### src/rtl/tiniest_gpu_pkg.sv
// Shared types and constants for the GPU front end.
// Holds state encodings, packet framing values and the register index map.
package tiniest_gpu_pkg;

    typedef enum logic [1:0] {
        R_IDLE,
        R_START,
        R_DATA,
        R_STOP
    } rx_state_t;

    typedef enum logic [1:0] {
        P_SYNC,
        P_LOAD,
        P_CHK
    } pkt_state_t;

    localparam int          BAUD_DIV_DEF  = 347;
    localparam int          NUM_BYTES_DEF = 60;
    localparam int          TIMEOUT_DEF   = 40000;
    localparam logic [7:0]  SYNC_BYTE_DEF = 8'hA5;

    localparam logic [6:0]  IDX_X_V0_LO     = 7'd0;
    localparam logic [6:0]  IDX_X_V0_HI     = 7'd1;
    localparam logic [6:0]  IDX_Y_V0_LO     = 7'd2;
    localparam logic [6:0]  IDX_Y_V0_HI     = 7'd3;
    localparam logic [6:0]  IDX_RENDER_MODE = 7'd59;

endpackage

### src/rtl/uart_rx_byte.sv
// 8N1 UART byte receiver: 2-flop synchroniser, baud counter, bit FSM.
// byte_valid/frame_err are 1-clk strobes coincident with the stop-bit sample.
module uart_rx_byte
    import tiniest_gpu_pkg::*;
#(
    parameter int BAUD_DIV = BAUD_DIV_DEF
) (
    input  logic       clk,
    input  logic       rst_n,
    input  logic       rx,
    output logic [7:0] data,
    output logic       byte_valid,
    output logic       frame_err
);

    localparam int CW = $clog2(BAUD_DIV);
    localparam logic [CW-1:0] LAST = CW'(BAUD_DIV - 1);
    localparam logic [CW-1:0] MID  = CW'(BAUD_DIV / 2 - 1);

    rx_state_t     state, state_n;
    logic          rx_meta, rx_s, rx_q;
    logic [CW-1:0] cnt;
    logic [2:0]    bit_cnt;
    logic [7:0]    shreg;
    logic          tick;

    assign tick = (state == R_START) ? (cnt == MID) : (cnt == LAST);
    assign data = shreg;

    always_ff @(posedge clk or negedge rst_n) begin
        if (!rst_n) begin
            rx_meta <= 1'b1;
            rx_s    <= 1'b1;
            rx_q    <= 1'b1;
            state   <= R_IDLE;
            cnt     <= '0;
            bit_cnt <= '0;
            shreg   <= '0;
        end else begin
            rx_meta <= rx;
            rx_s    <= rx_meta;
            rx_q    <= rx_s;
            state   <= state_n;
            if (state == R_IDLE || tick) begin
                cnt <= '0;
            end else begin
                cnt <= cnt + CW'(1);
            end
            if (state == R_IDLE) begin
                bit_cnt <= '0;
            end else if (state == R_DATA && tick) begin
                shreg   <= {rx_s, shreg[7:1]};
                bit_cnt <= bit_cnt + 3'd1;
            end
        end
    end

    always_comb begin
        state_n    = state;
        byte_valid = 1'b0;
        frame_err  = 1'b0;
        unique case (state)
            R_IDLE: begin
                if (rx_q && !rx_s) state_n = R_START;
            end
            R_START: begin
                if (tick) state_n = rx_s ? R_IDLE : R_DATA;
            end
            R_DATA: begin
                if (tick && bit_cnt == 3'd7) state_n = R_STOP;
            end
            R_STOP: begin
                if (tick) begin
                    state_n    = R_IDLE;
                    byte_valid = rx_s;
                    frame_err  = !rx_s;
                end
            end
        endcase
    end

endmodule

### src/rtl/uart_param_loader.sv
// Scene-packet loader: sync byte, NUM_BYTES payload writes, checksum byte.
// Emits indexed register writes and a pc_ready pulse on a valid packet.
module uart_param_loader
    import tiniest_gpu_pkg::*;
#(
    parameter int         BAUD_DIV  = BAUD_DIV_DEF,
    parameter int         NUM_BYTES = NUM_BYTES_DEF,
    parameter logic [7:0] SYNC_BYTE = SYNC_BYTE_DEF,
    parameter int         TIMEOUT   = TIMEOUT_DEF
) (
    input  logic       clk,
    input  logic       rst_n,
    input  logic       rx,
    output logic [7:0] read_data,
    output logic [6:0] idx,
    output logic       update_reg,
    output logic       pc_ready,
    output logic       pkt_err,
    output logic       busy
);

    localparam int TW = $clog2(TIMEOUT + 1);
    localparam logic [TW-1:0] TO_LAST = TW'(TIMEOUT - 1);
    localparam logic [6:0]    CNT_END = 7'(NUM_BYTES - 1);

    pkt_state_t    pstate, pstate_n;
    logic [6:0]    cnt, cnt_n, idx_n;
    logic [7:0]    sum, sum_n, data_n, sum_nx;
    logic [TW-1:0] tcnt, tcnt_n;
    logic          wr_n, pc_n, err_n;
    logic [7:0]    rx_data;
    logic          byte_valid, frame_err;

    uart_rx_byte #(.BAUD_DIV(BAUD_DIV)) u_rx (
        .clk        (clk),
        .rst_n      (rst_n),
        .rx         (rx),
        .data       (rx_data),
        .byte_valid (byte_valid),
        .frame_err  (frame_err)
    );

    assign sum_nx = sum + rx_data;
    assign busy   = (pstate != P_SYNC);

    always_ff @(posedge clk or negedge rst_n) begin
        if (!rst_n) begin
            pstate     <= P_SYNC;
            cnt        <= '0;
            sum        <= '0;
            tcnt       <= '0;
            read_data  <= '0;
            idx        <= '0;
            update_reg <= 1'b0;
            pc_ready   <= 1'b0;
            pkt_err    <= 1'b0;
        end else begin
            pstate     <= pstate_n;
            cnt        <= cnt_n;
            sum        <= sum_n;
            tcnt       <= tcnt_n;
            read_data  <= data_n;
            idx        <= idx_n;
            update_reg <= wr_n;
            pc_ready   <= pc_n;
            pkt_err    <= err_n;
        end
    end

    always_comb begin
        pstate_n = pstate;
        cnt_n    = cnt;
        sum_n    = sum;
        tcnt_n   = tcnt;
        data_n   = read_data;
        idx_n    = idx;
        wr_n     = 1'b0;
        pc_n     = 1'b0;
        err_n    = 1'b0;
        case (pstate)
            P_SYNC: begin
                if (byte_valid && rx_data == SYNC_BYTE) begin
                    pstate_n = P_LOAD;
                    cnt_n    = '0;
                    sum_n    = '0;
                    tcnt_n   = '0;
                end
            end
            default: begin
                if (frame_err || (!byte_valid && tcnt >= TO_LAST)) begin
                    err_n    = 1'b1;
                    pstate_n = P_SYNC;
                end else if (byte_valid) begin
                    tcnt_n = '0;
                    if (pstate == P_LOAD) begin
                        wr_n   = 1'b1;
                        data_n = rx_data;
                        idx_n  = cnt;
                        sum_n  = sum_nx;
                        cnt_n  = cnt + 7'd1;
                        if (cnt == CNT_END) pstate_n = P_CHK;
                    end else begin
                        pc_n     = (sum_nx == 8'd0);
                        err_n    = (sum_nx != 8'd0);
                        pstate_n = P_SYNC;
                    end
                end else begin
                    tcnt_n = tcnt + TW'(1);
                end
            end
        endcase
    end

endmodule

### config.mk
export PLATFORM = asap7
export DESIGN_NAME = uart_param_loader
export DESIGN_NICKNAME = d
export VERILOG_FILES = /design/src/rtl/tiniest_gpu_pkg.sv /design/src/rtl/uart_rx_byte.sv /design/src/rtl/uart_param_loader.sv
export SDC_FILE = /design/constraint.sdc
export NUM_CORES = 1
export LEC_CHECK = 0
export BUFFER_PORTS_ARGS = -buffer_cell BUFx2_ASAP7_75t_R
export CAP_MARGIN = 20
export CELL_PAD_IN_SITES_DETAIL_PLACEMENT = 0
export CELL_PAD_IN_SITES_GLOBAL_PLACEMENT = 2
export CORE_MARGIN = 1.2
export CORE_UTILIZATION = 39
export CORNER = WC
export DETAILED_ROUTE_END_ITERATION = 8
export GPL_TIMING_DRIVEN = 1
export PLACE_DENSITY = 0.88
export SETUP_SLACK_MARGIN = 20.0
export SLEW_MARGIN = 20
export SYNTH_ARGS = -nofsm -noshare
export SYNTH_HDL_FRONTEND = slang
export SYNTH_SLANG_ARGS = --single-unit
### constraint.sdc
# times in ps, capacitances in fF
create_clock -name clk -period 470 [get_ports clk]
set_input_delay 47 -clock clk [delete_from_list [all_inputs] [get_ports clk]]
set_output_delay 47 -clock clk [all_outputs]
set_load 1 [all_outputs]
==> results.json, run 1 <==
{
  "status": "complete, but fails checks",
  "violations": "setup timing",
  "area_delta_synth_final_pct": 26.61,
  "final.setup.tns_ps": -79.38,
  "power.share.sequential": 0.404,
  "grt_max_degree": 47,
  "grt_pass1_wl_um": 2123,
  "clockPowerShare": 0.368,
  "die_y_um": 15.46,
  "routed-wl-m4_um": 104,
  "setup_slack_ps": -16.50,
  "place.gp.congestion": 0.5410,
  "wl_m3_um": 652,
  "num_rows": 47,
  "crit_required_ps": 537,
  "dr.pass1.iters": 4,
  "grt.overflow.total": 0,
  "swShare": 0.3568,
  "synth_largest_area_cell": "DFFASRHQNx1",
  "relSlewSlack": 0.2967,
  "tightest_slew_ps": 225.0,
  "grt_pass1_vias": 4475,
  "max_freq_mhz": 2055,
  "yosys_register_bits": 76,
  "arrival_ps": 554,
  "numClockSinks": 76,
  "postRouteAntennaNets": 0,
  "drt_iter0_drc": 99,
  "maxSlewViolCount": 0,
  "synth_top_area_share": 0.4334,
  "finalWirelength_um": 1293,
  "cts.clk_slew.worst_paths_ps": 41,
  "final_cell_mix": "BUFx2, DFFASRHQNx1, TIEHIx1",
  "synth_cell_types": 45,
  "num_antenna_cells": 0,
  "core-area_um2": 164.5,
  "setup_viol": 14,
  "drive_above_1_share": 0.4223,
  "power_frac_comb": 0.228,
  "power_leakage_nw": 1075,
  "drc": 0,
  "fp.dieW_um": 15.46,
  "cts_root_buf": "BUFx4",
  "power.density_nw_per_um2": 3171,
  "syn-instance-count": 468,
  "final.setup_skew_ps": 7.943,
  "async_flop_share": 1.000,
  "regMostFlops": "tcnt",
  "die_area_um2": 238.9,
  "reg_top3": "tcnt: 16 flops, u_rx.cnt: 9 flops",
  "io_buffer_count": 21,
  "cts_tree": "built",
  "rsz0062_at_grt": "yes",
  "cts_made_buffers": 9,
  "largest_reg_flops": 16,
  "finalHoldViolations": 0,
  "netlist_top_cells_area": "DFFASRHQNx1, OA21x2, NAND2x1, INVx1, OAI21x1",
  "endpoint_kind": "flop",
  "p_switching_mw": 0.09519,
  "viasPerCell": 6.469,
  "ir_worst_vdd_mv": 1.355,
  "final_common_cell": "BUFx2",
  "fin_total_pwr_mw": 0.2668,
  "synth_area_um2": 66.47,
  "wl_m2_um": 518,
  "path_max_fanout": 6,
  "grt_usage": 0.06689,
  "synth_ff_type": "DFFASRHQNx1",
  "start_kind": "flop",
  "num_io_pins": 22,
  "htree_num_levels": 3,
  "num_vias": 4897,
  "worstSkewPairLatency_ps": 96,
  "maxCapViolations": 0,
  "internal_power_mw": 0.1706,
  "wl_per_cell_um": 1.708,
  "hold_slack_ps": 22.88,
  "initial_core_util": 0.4042,
  "syn_area_per_cell_um2": 0.1420,
  "fin_nets": 662,
  "path_class": "flop to flop",
  "hpwl_um": 926.5,
  "ctsLongestPathBuffers": 2,
  "hold_class": "primary input to async pin",
  "period_minus_slack_ps": 486.5,
  "yosysWarningCount": 1,
  "yosysSeqAreaShare": 0.4334,
  "post-route-period-util": 1.035
}
[final timing paths]
check	start	end	slack [ps]	cells past startpoint
max in group asynchronous	rst_n	u_rx.data[5]$_DFFE_PN0P_	283	4
worst max register to register	u_rx.state[0]$_DFFE_PN0P_	cnt[4]$_DFFE_PN0P_	-17	5
worst min-delay path	rst_n	idx[4]$_DFFE_PN0P_	23	3
worst max-delay path	u_rx.state[0]$_DFFE_PN0P_	cnt[4]$_DFFE_PN0P_	-17	5
min in group clk	rx	u_rx.rx_meta$_DFF_PN1_	26	4
worst min register to register	u_rx.rx_meta$_DFF_PN1_	u_rx.rx_s$_DFF_PN1_	72	1
[per-stage QoR]
| step | util | std cells | cell area, um2 | setup slack (ps) |
|---|---|---|---|---|
| 2_1_floorplan | - | 543 | 70.04 | -78.67 |
| 3_5_place_dp | 0.4765 | 712 | 78.37 | -24.73 |
| 6_report | 0.5117 | 757 | 84.16 | -16.50 |
| 3_3_place_gp | 0.4765 | 712 | 78.37 | -18.74 |
| 4_1_cts | 0.5024 | 749 | 82.62 | -18.03 |
| 5_1_grt | 0.5117 | 757 | 84.16 | -24.18 |
[layout make-up]
class	count	area (um2)
Fill cell	846	80.31
Multi-Input combinational cell	298	33.46
Sequential cell	76	28.81
Timing Repair Buffer	128	11.04
Tie cell	76	3.324
Inverter	69	3.091
Tap cell	94	2.741
Clock buffer	10	1.123
Clock inverter	6	0.5686
[power groups by stage]
stage | logic (mW) | registers, mW | clock network, mW
final | 0.0607 | 0.108 | 0.0982
after CTS | 0.0598 | 0.108 | 0.0999
after detailed placement | 0.0586 | 0.111 | 0
after global placement | 0.0578 | 0.111 | 0
after floorplan | 0.0352 | 0.113 | 0
after global routing | 0.0640 | 0.108 | 0.104
[critical path, cell delays in order, from the launching register on]
cell         delay (ps)
DFFASRHQNx1         119
OR5x1                90
OR4x1                89
OR5x1                80
XOR2x2               52
AND2x2               28
[logic make-up (layout without fill, tap and decap cells)]
logic type	count (synthesis)	after routing	share of synthesized area
AO/OA/AOI/OAI	119	119	0.2075
XOR/XNOR	19	19	0.04584
adder cells (fa/ha/maj)	3	3	0.007019
buffers and inverters	94	213	0.08094
flip-flops	76	76	0.4334
other	1	76	0.0006580
AND/OR/NAND/NOR	156	157	0.2246
[timing repair]
item | 4_1_cts | 5_1_grt
hold buffers | 4 | 1
gates cloned | 5 | 1
endpoints found under the setup margin | 51 | 71
setup buffers | 12 | 6
pin swaps | 18 | 26
hold endpoints to repair | 41 | 1
gates resized for setup | 26 | 22
[metal layers]
layer  vias up  share of wire  GRT usage
M7           -              0          0
M6           0              0          0
M5           0          0.014    0.01521
M4          22          0.080    0.01851
M3         220           0.50     0.1352
M2        2757           0.40     0.1559
M1        1898              -          -
[cells in the mapped netlist (all sizes together), types with 8 or more instances]
master	n
OAI21	22
BUF	25
INV	69
NAND2	40
NOR2	14
AND2	17
OR3	18
DFFASRHQN	76
OR2	8
AO21	22
OA21	37
AND3	21
XNOR2	13
OR4	16
No activity file was read; power rests on OpenSTA's default activity.
==> run 2: changes to the inputs <==
- CORE_ASPECT_RATIO: default -> 0.5
==> run 2 against run 1 <==
  * The run still ends with setup timing unresolved
  * Clock-buffer cell count unchanged
  * Final cell count decreased by 2.0%
  * Sequential share of layout area increased by 0.089 points
  * First-iteration DRC count decreased by 11%
  * Non-clock buffer count increased by 12
  * Global-route usage decreased by 0.23 points
  * Power decreased by 3.3%
  * Largest power group unchanged
  * Worst setup slack got worse by 0.14 ps
  * Flip-flop and latch count unchanged
  * Final area decreased by 0.26%
  * Sequential power about the same
  * Die area increased by 1.6%
==> results.json, run 2 (synthesis results as in run 1) <==
{
  "wl_m2_um": 555,
  "cts_made_buffers": 9,
  "grt_max_degree": 29,
  "multiInputGateArea_um2": 33.40,
  "viasPerCell": 6.806,
  "status": "complete, but fails checks",
  "internal_power_mw": 0.1645,
  "hpwl_um": 920,
  "largest_reg_flops": 16,
  "power_leakage_nw": 1082,
  "reg2reg_slack_ps": -17,
  "area_delta_synth_final_pct": 26.28,
  "wl_m3_um": 647,
  "hold_class": "primary input to async pin",
  "pre_cts_ws_ps": -29.91,
  "grt_usage": 0.06462,
  "fin_nets": 675,
  "tightest_slew_ps": 137.1,
  "relSlewSlack": 0.5716,
  "dpl_cell_area_um2": 77.62,
  "setup_slack_ps": -16.64,
  "num_rows": 33,
  "htree_num_levels": 3,
  "finalWirelength_um": 1323,
  "maxCapViolations": 0,
  "p_switching_mw": 0.09242,
  "ff2ff_path_depth": 6,
  "post-route-period-util": 1.035,
  "clockPowerShare": 0.344,
  "power.density_nw_per_um2": 3074,
  "start_kind": "flop",
  "io_buffer_count": 21,
  "final_util": 0.5116,
  "num-fill-cells": 877,
  "reg2reg_from": "u_rx.state[1]$_DFFE_PN0P_",
  "crit_required_ps": 534,
  "power_frac_comb": 0.240,
  "grt_pass1_vias": 4430,
  "period_minus_slack_ps": 486.6,
  "final_common_cell": "BUFx2",
  "die_area_um2": 242.6,
  "final.setup.tns_ps": -64.21,
  "routed-wl-m4_um": 100,
  "swShare": 0.3582,
  "cts_root_buf": "BUFx4",
  "reg_top3": "tcnt: 16 flops, u_rx.cnt: 9 flops",
  "power.share.sequential": 0.416,
  "num_antenna_cells": 0,
  "regMostFlops": "tcnt",
  "wl_per_cell_um": 1.783,
  "grt.overflow.total": 0,
  "seqCellArea_um2": 28.81,
  "worstSkewPairLatency_ps": 94,
  "setup_viol": 11,
  "fp.dieW_um": 20.86,
  "path_max_fanout": 6,
  "drc": 0,
  "r2r-end": "cnt[4]$_DFFE_PN0P_",
  "drive_above_1_share": 0.4305,
  "cts_tree": "built",
  "dr.pass1.iters": 2,
  "maxSlewViolCount": 0,
  "fin_area_um2": 83.94,
  "rsz0062_at_grt": "yes",
  "initial_core_util": 0.4051,
  "grt_pass1_wl_um": 2074,
  "path_class": "flop to flop",
  "endpoint_kind": "flop",
  "arrival_ps": 550,
  "final.setup_skew_ps": 7.598,
  "numClockSinks": 76,
  "die_y_um": 11.63,
  "core-area_um2": 164.1,
  "place.gp.congestion": 0.5404,
  "finalHoldViolations": 0,
  "postRouteAntennaNets": 0,
  "num_io_pins": 22,
  "max_freq_mhz": 2055,
  "drt_iter0_drc": 88,
  "cts.clk_slew.worst_paths_ps": 37,
  "violations": "setup timing",
  "ir_worst_vdd_mv": 1.428,
  "hold_slack_ps": 10.09,
  "final_cell_mix": "BUFx2, DFFASRHQNx1, TIEHIx1",
  "ctsLongestPathBuffers": 2,
  "num_vias": 5050
}
-- run 2: worst max-delay path, cell delays in order (launching register included) --
cell	delay, ps
DFFASRHQNx1	122
BUFx3	44
AO211x2	41
OR4x2	88
OR5x1	79
XOR2x2	53
AND2x2	28
-- run 2: per-stage QoR --
stage                     power (mW)  cells
after global placement        0.1688    685
after CTS                     0.2581    724
after detailed placement      0.1691    685
after floorplan               0.1487    543
final                         0.2580    742
after global routing          0.2674    742
-- run 2: power by group through the flow --
stage	combinational (mW)	sequential, mW	clock, mW
after detailed placement	0.0588	0.110	0
after CTS	0.0603	0.107	0.0905
after global placement	0.0584	0.110	0
after floorplan	0.0352	0.113	0
after global routing	0.0647	0.108	0.0949
final	0.0619	0.107	0.0888
-- run 2: how the worst max path moves through the flow --
stage	start	to	cells past startpoint
final	u_rx.state[1]$_DFFE_PN0P_	cnt[4]$_DFFE_PN0P_	6
after global routing	sum[0]$_DFFE_PN0P_	pc_ready$_DFF_PN0_	8
after CTS	u_rx.data[1]$_DFFE_PN0P_	pc_ready$_DFF_PN0_	8
after detailed placement	sum[1]$_DFFE_PN0P_	pc_ready$_DFF_PN0_	8
after global placement	sum[1]$_DFFE_PN0P_	pc_ready$_DFF_PN0_	8
after floorplan	tcnt[0]$_DFFE_PN0P_	tcnt[6]$_DFFE_PN0P_	9
-- run 2: layout make-up --
cell class                 instances  area share
clock buffer                      10     0.01181
clock inverter                     6    0.005732
inverter                          69     0.03682
multi-input combinational        299      0.3980
sequential                        76      0.3432
tap                               66     0.02293
tie                               76     0.03960
timing repair buffer             140      0.1419
-- run 2: timing repair --
action	4_1_cts	5_1_grt
gates cloned	2	3
endpoints found under the setup margin	59	68
gates resized for setup	27	16
hold endpoints to repair	33	0
hold buffers	6	0
setup buffers	15	15
pin swaps	36	34
-- run 2: routing by layer --
layer,share of wire,global-route usage,vias to the layer above
M7,0,0,-
M6,0,0,0
M5,0.014,0.01240,0
M4,0.076,0.01599,26
M3,0.49,0.1299,226
M2,0.42,0.1559,2871
M1,-,-,1927
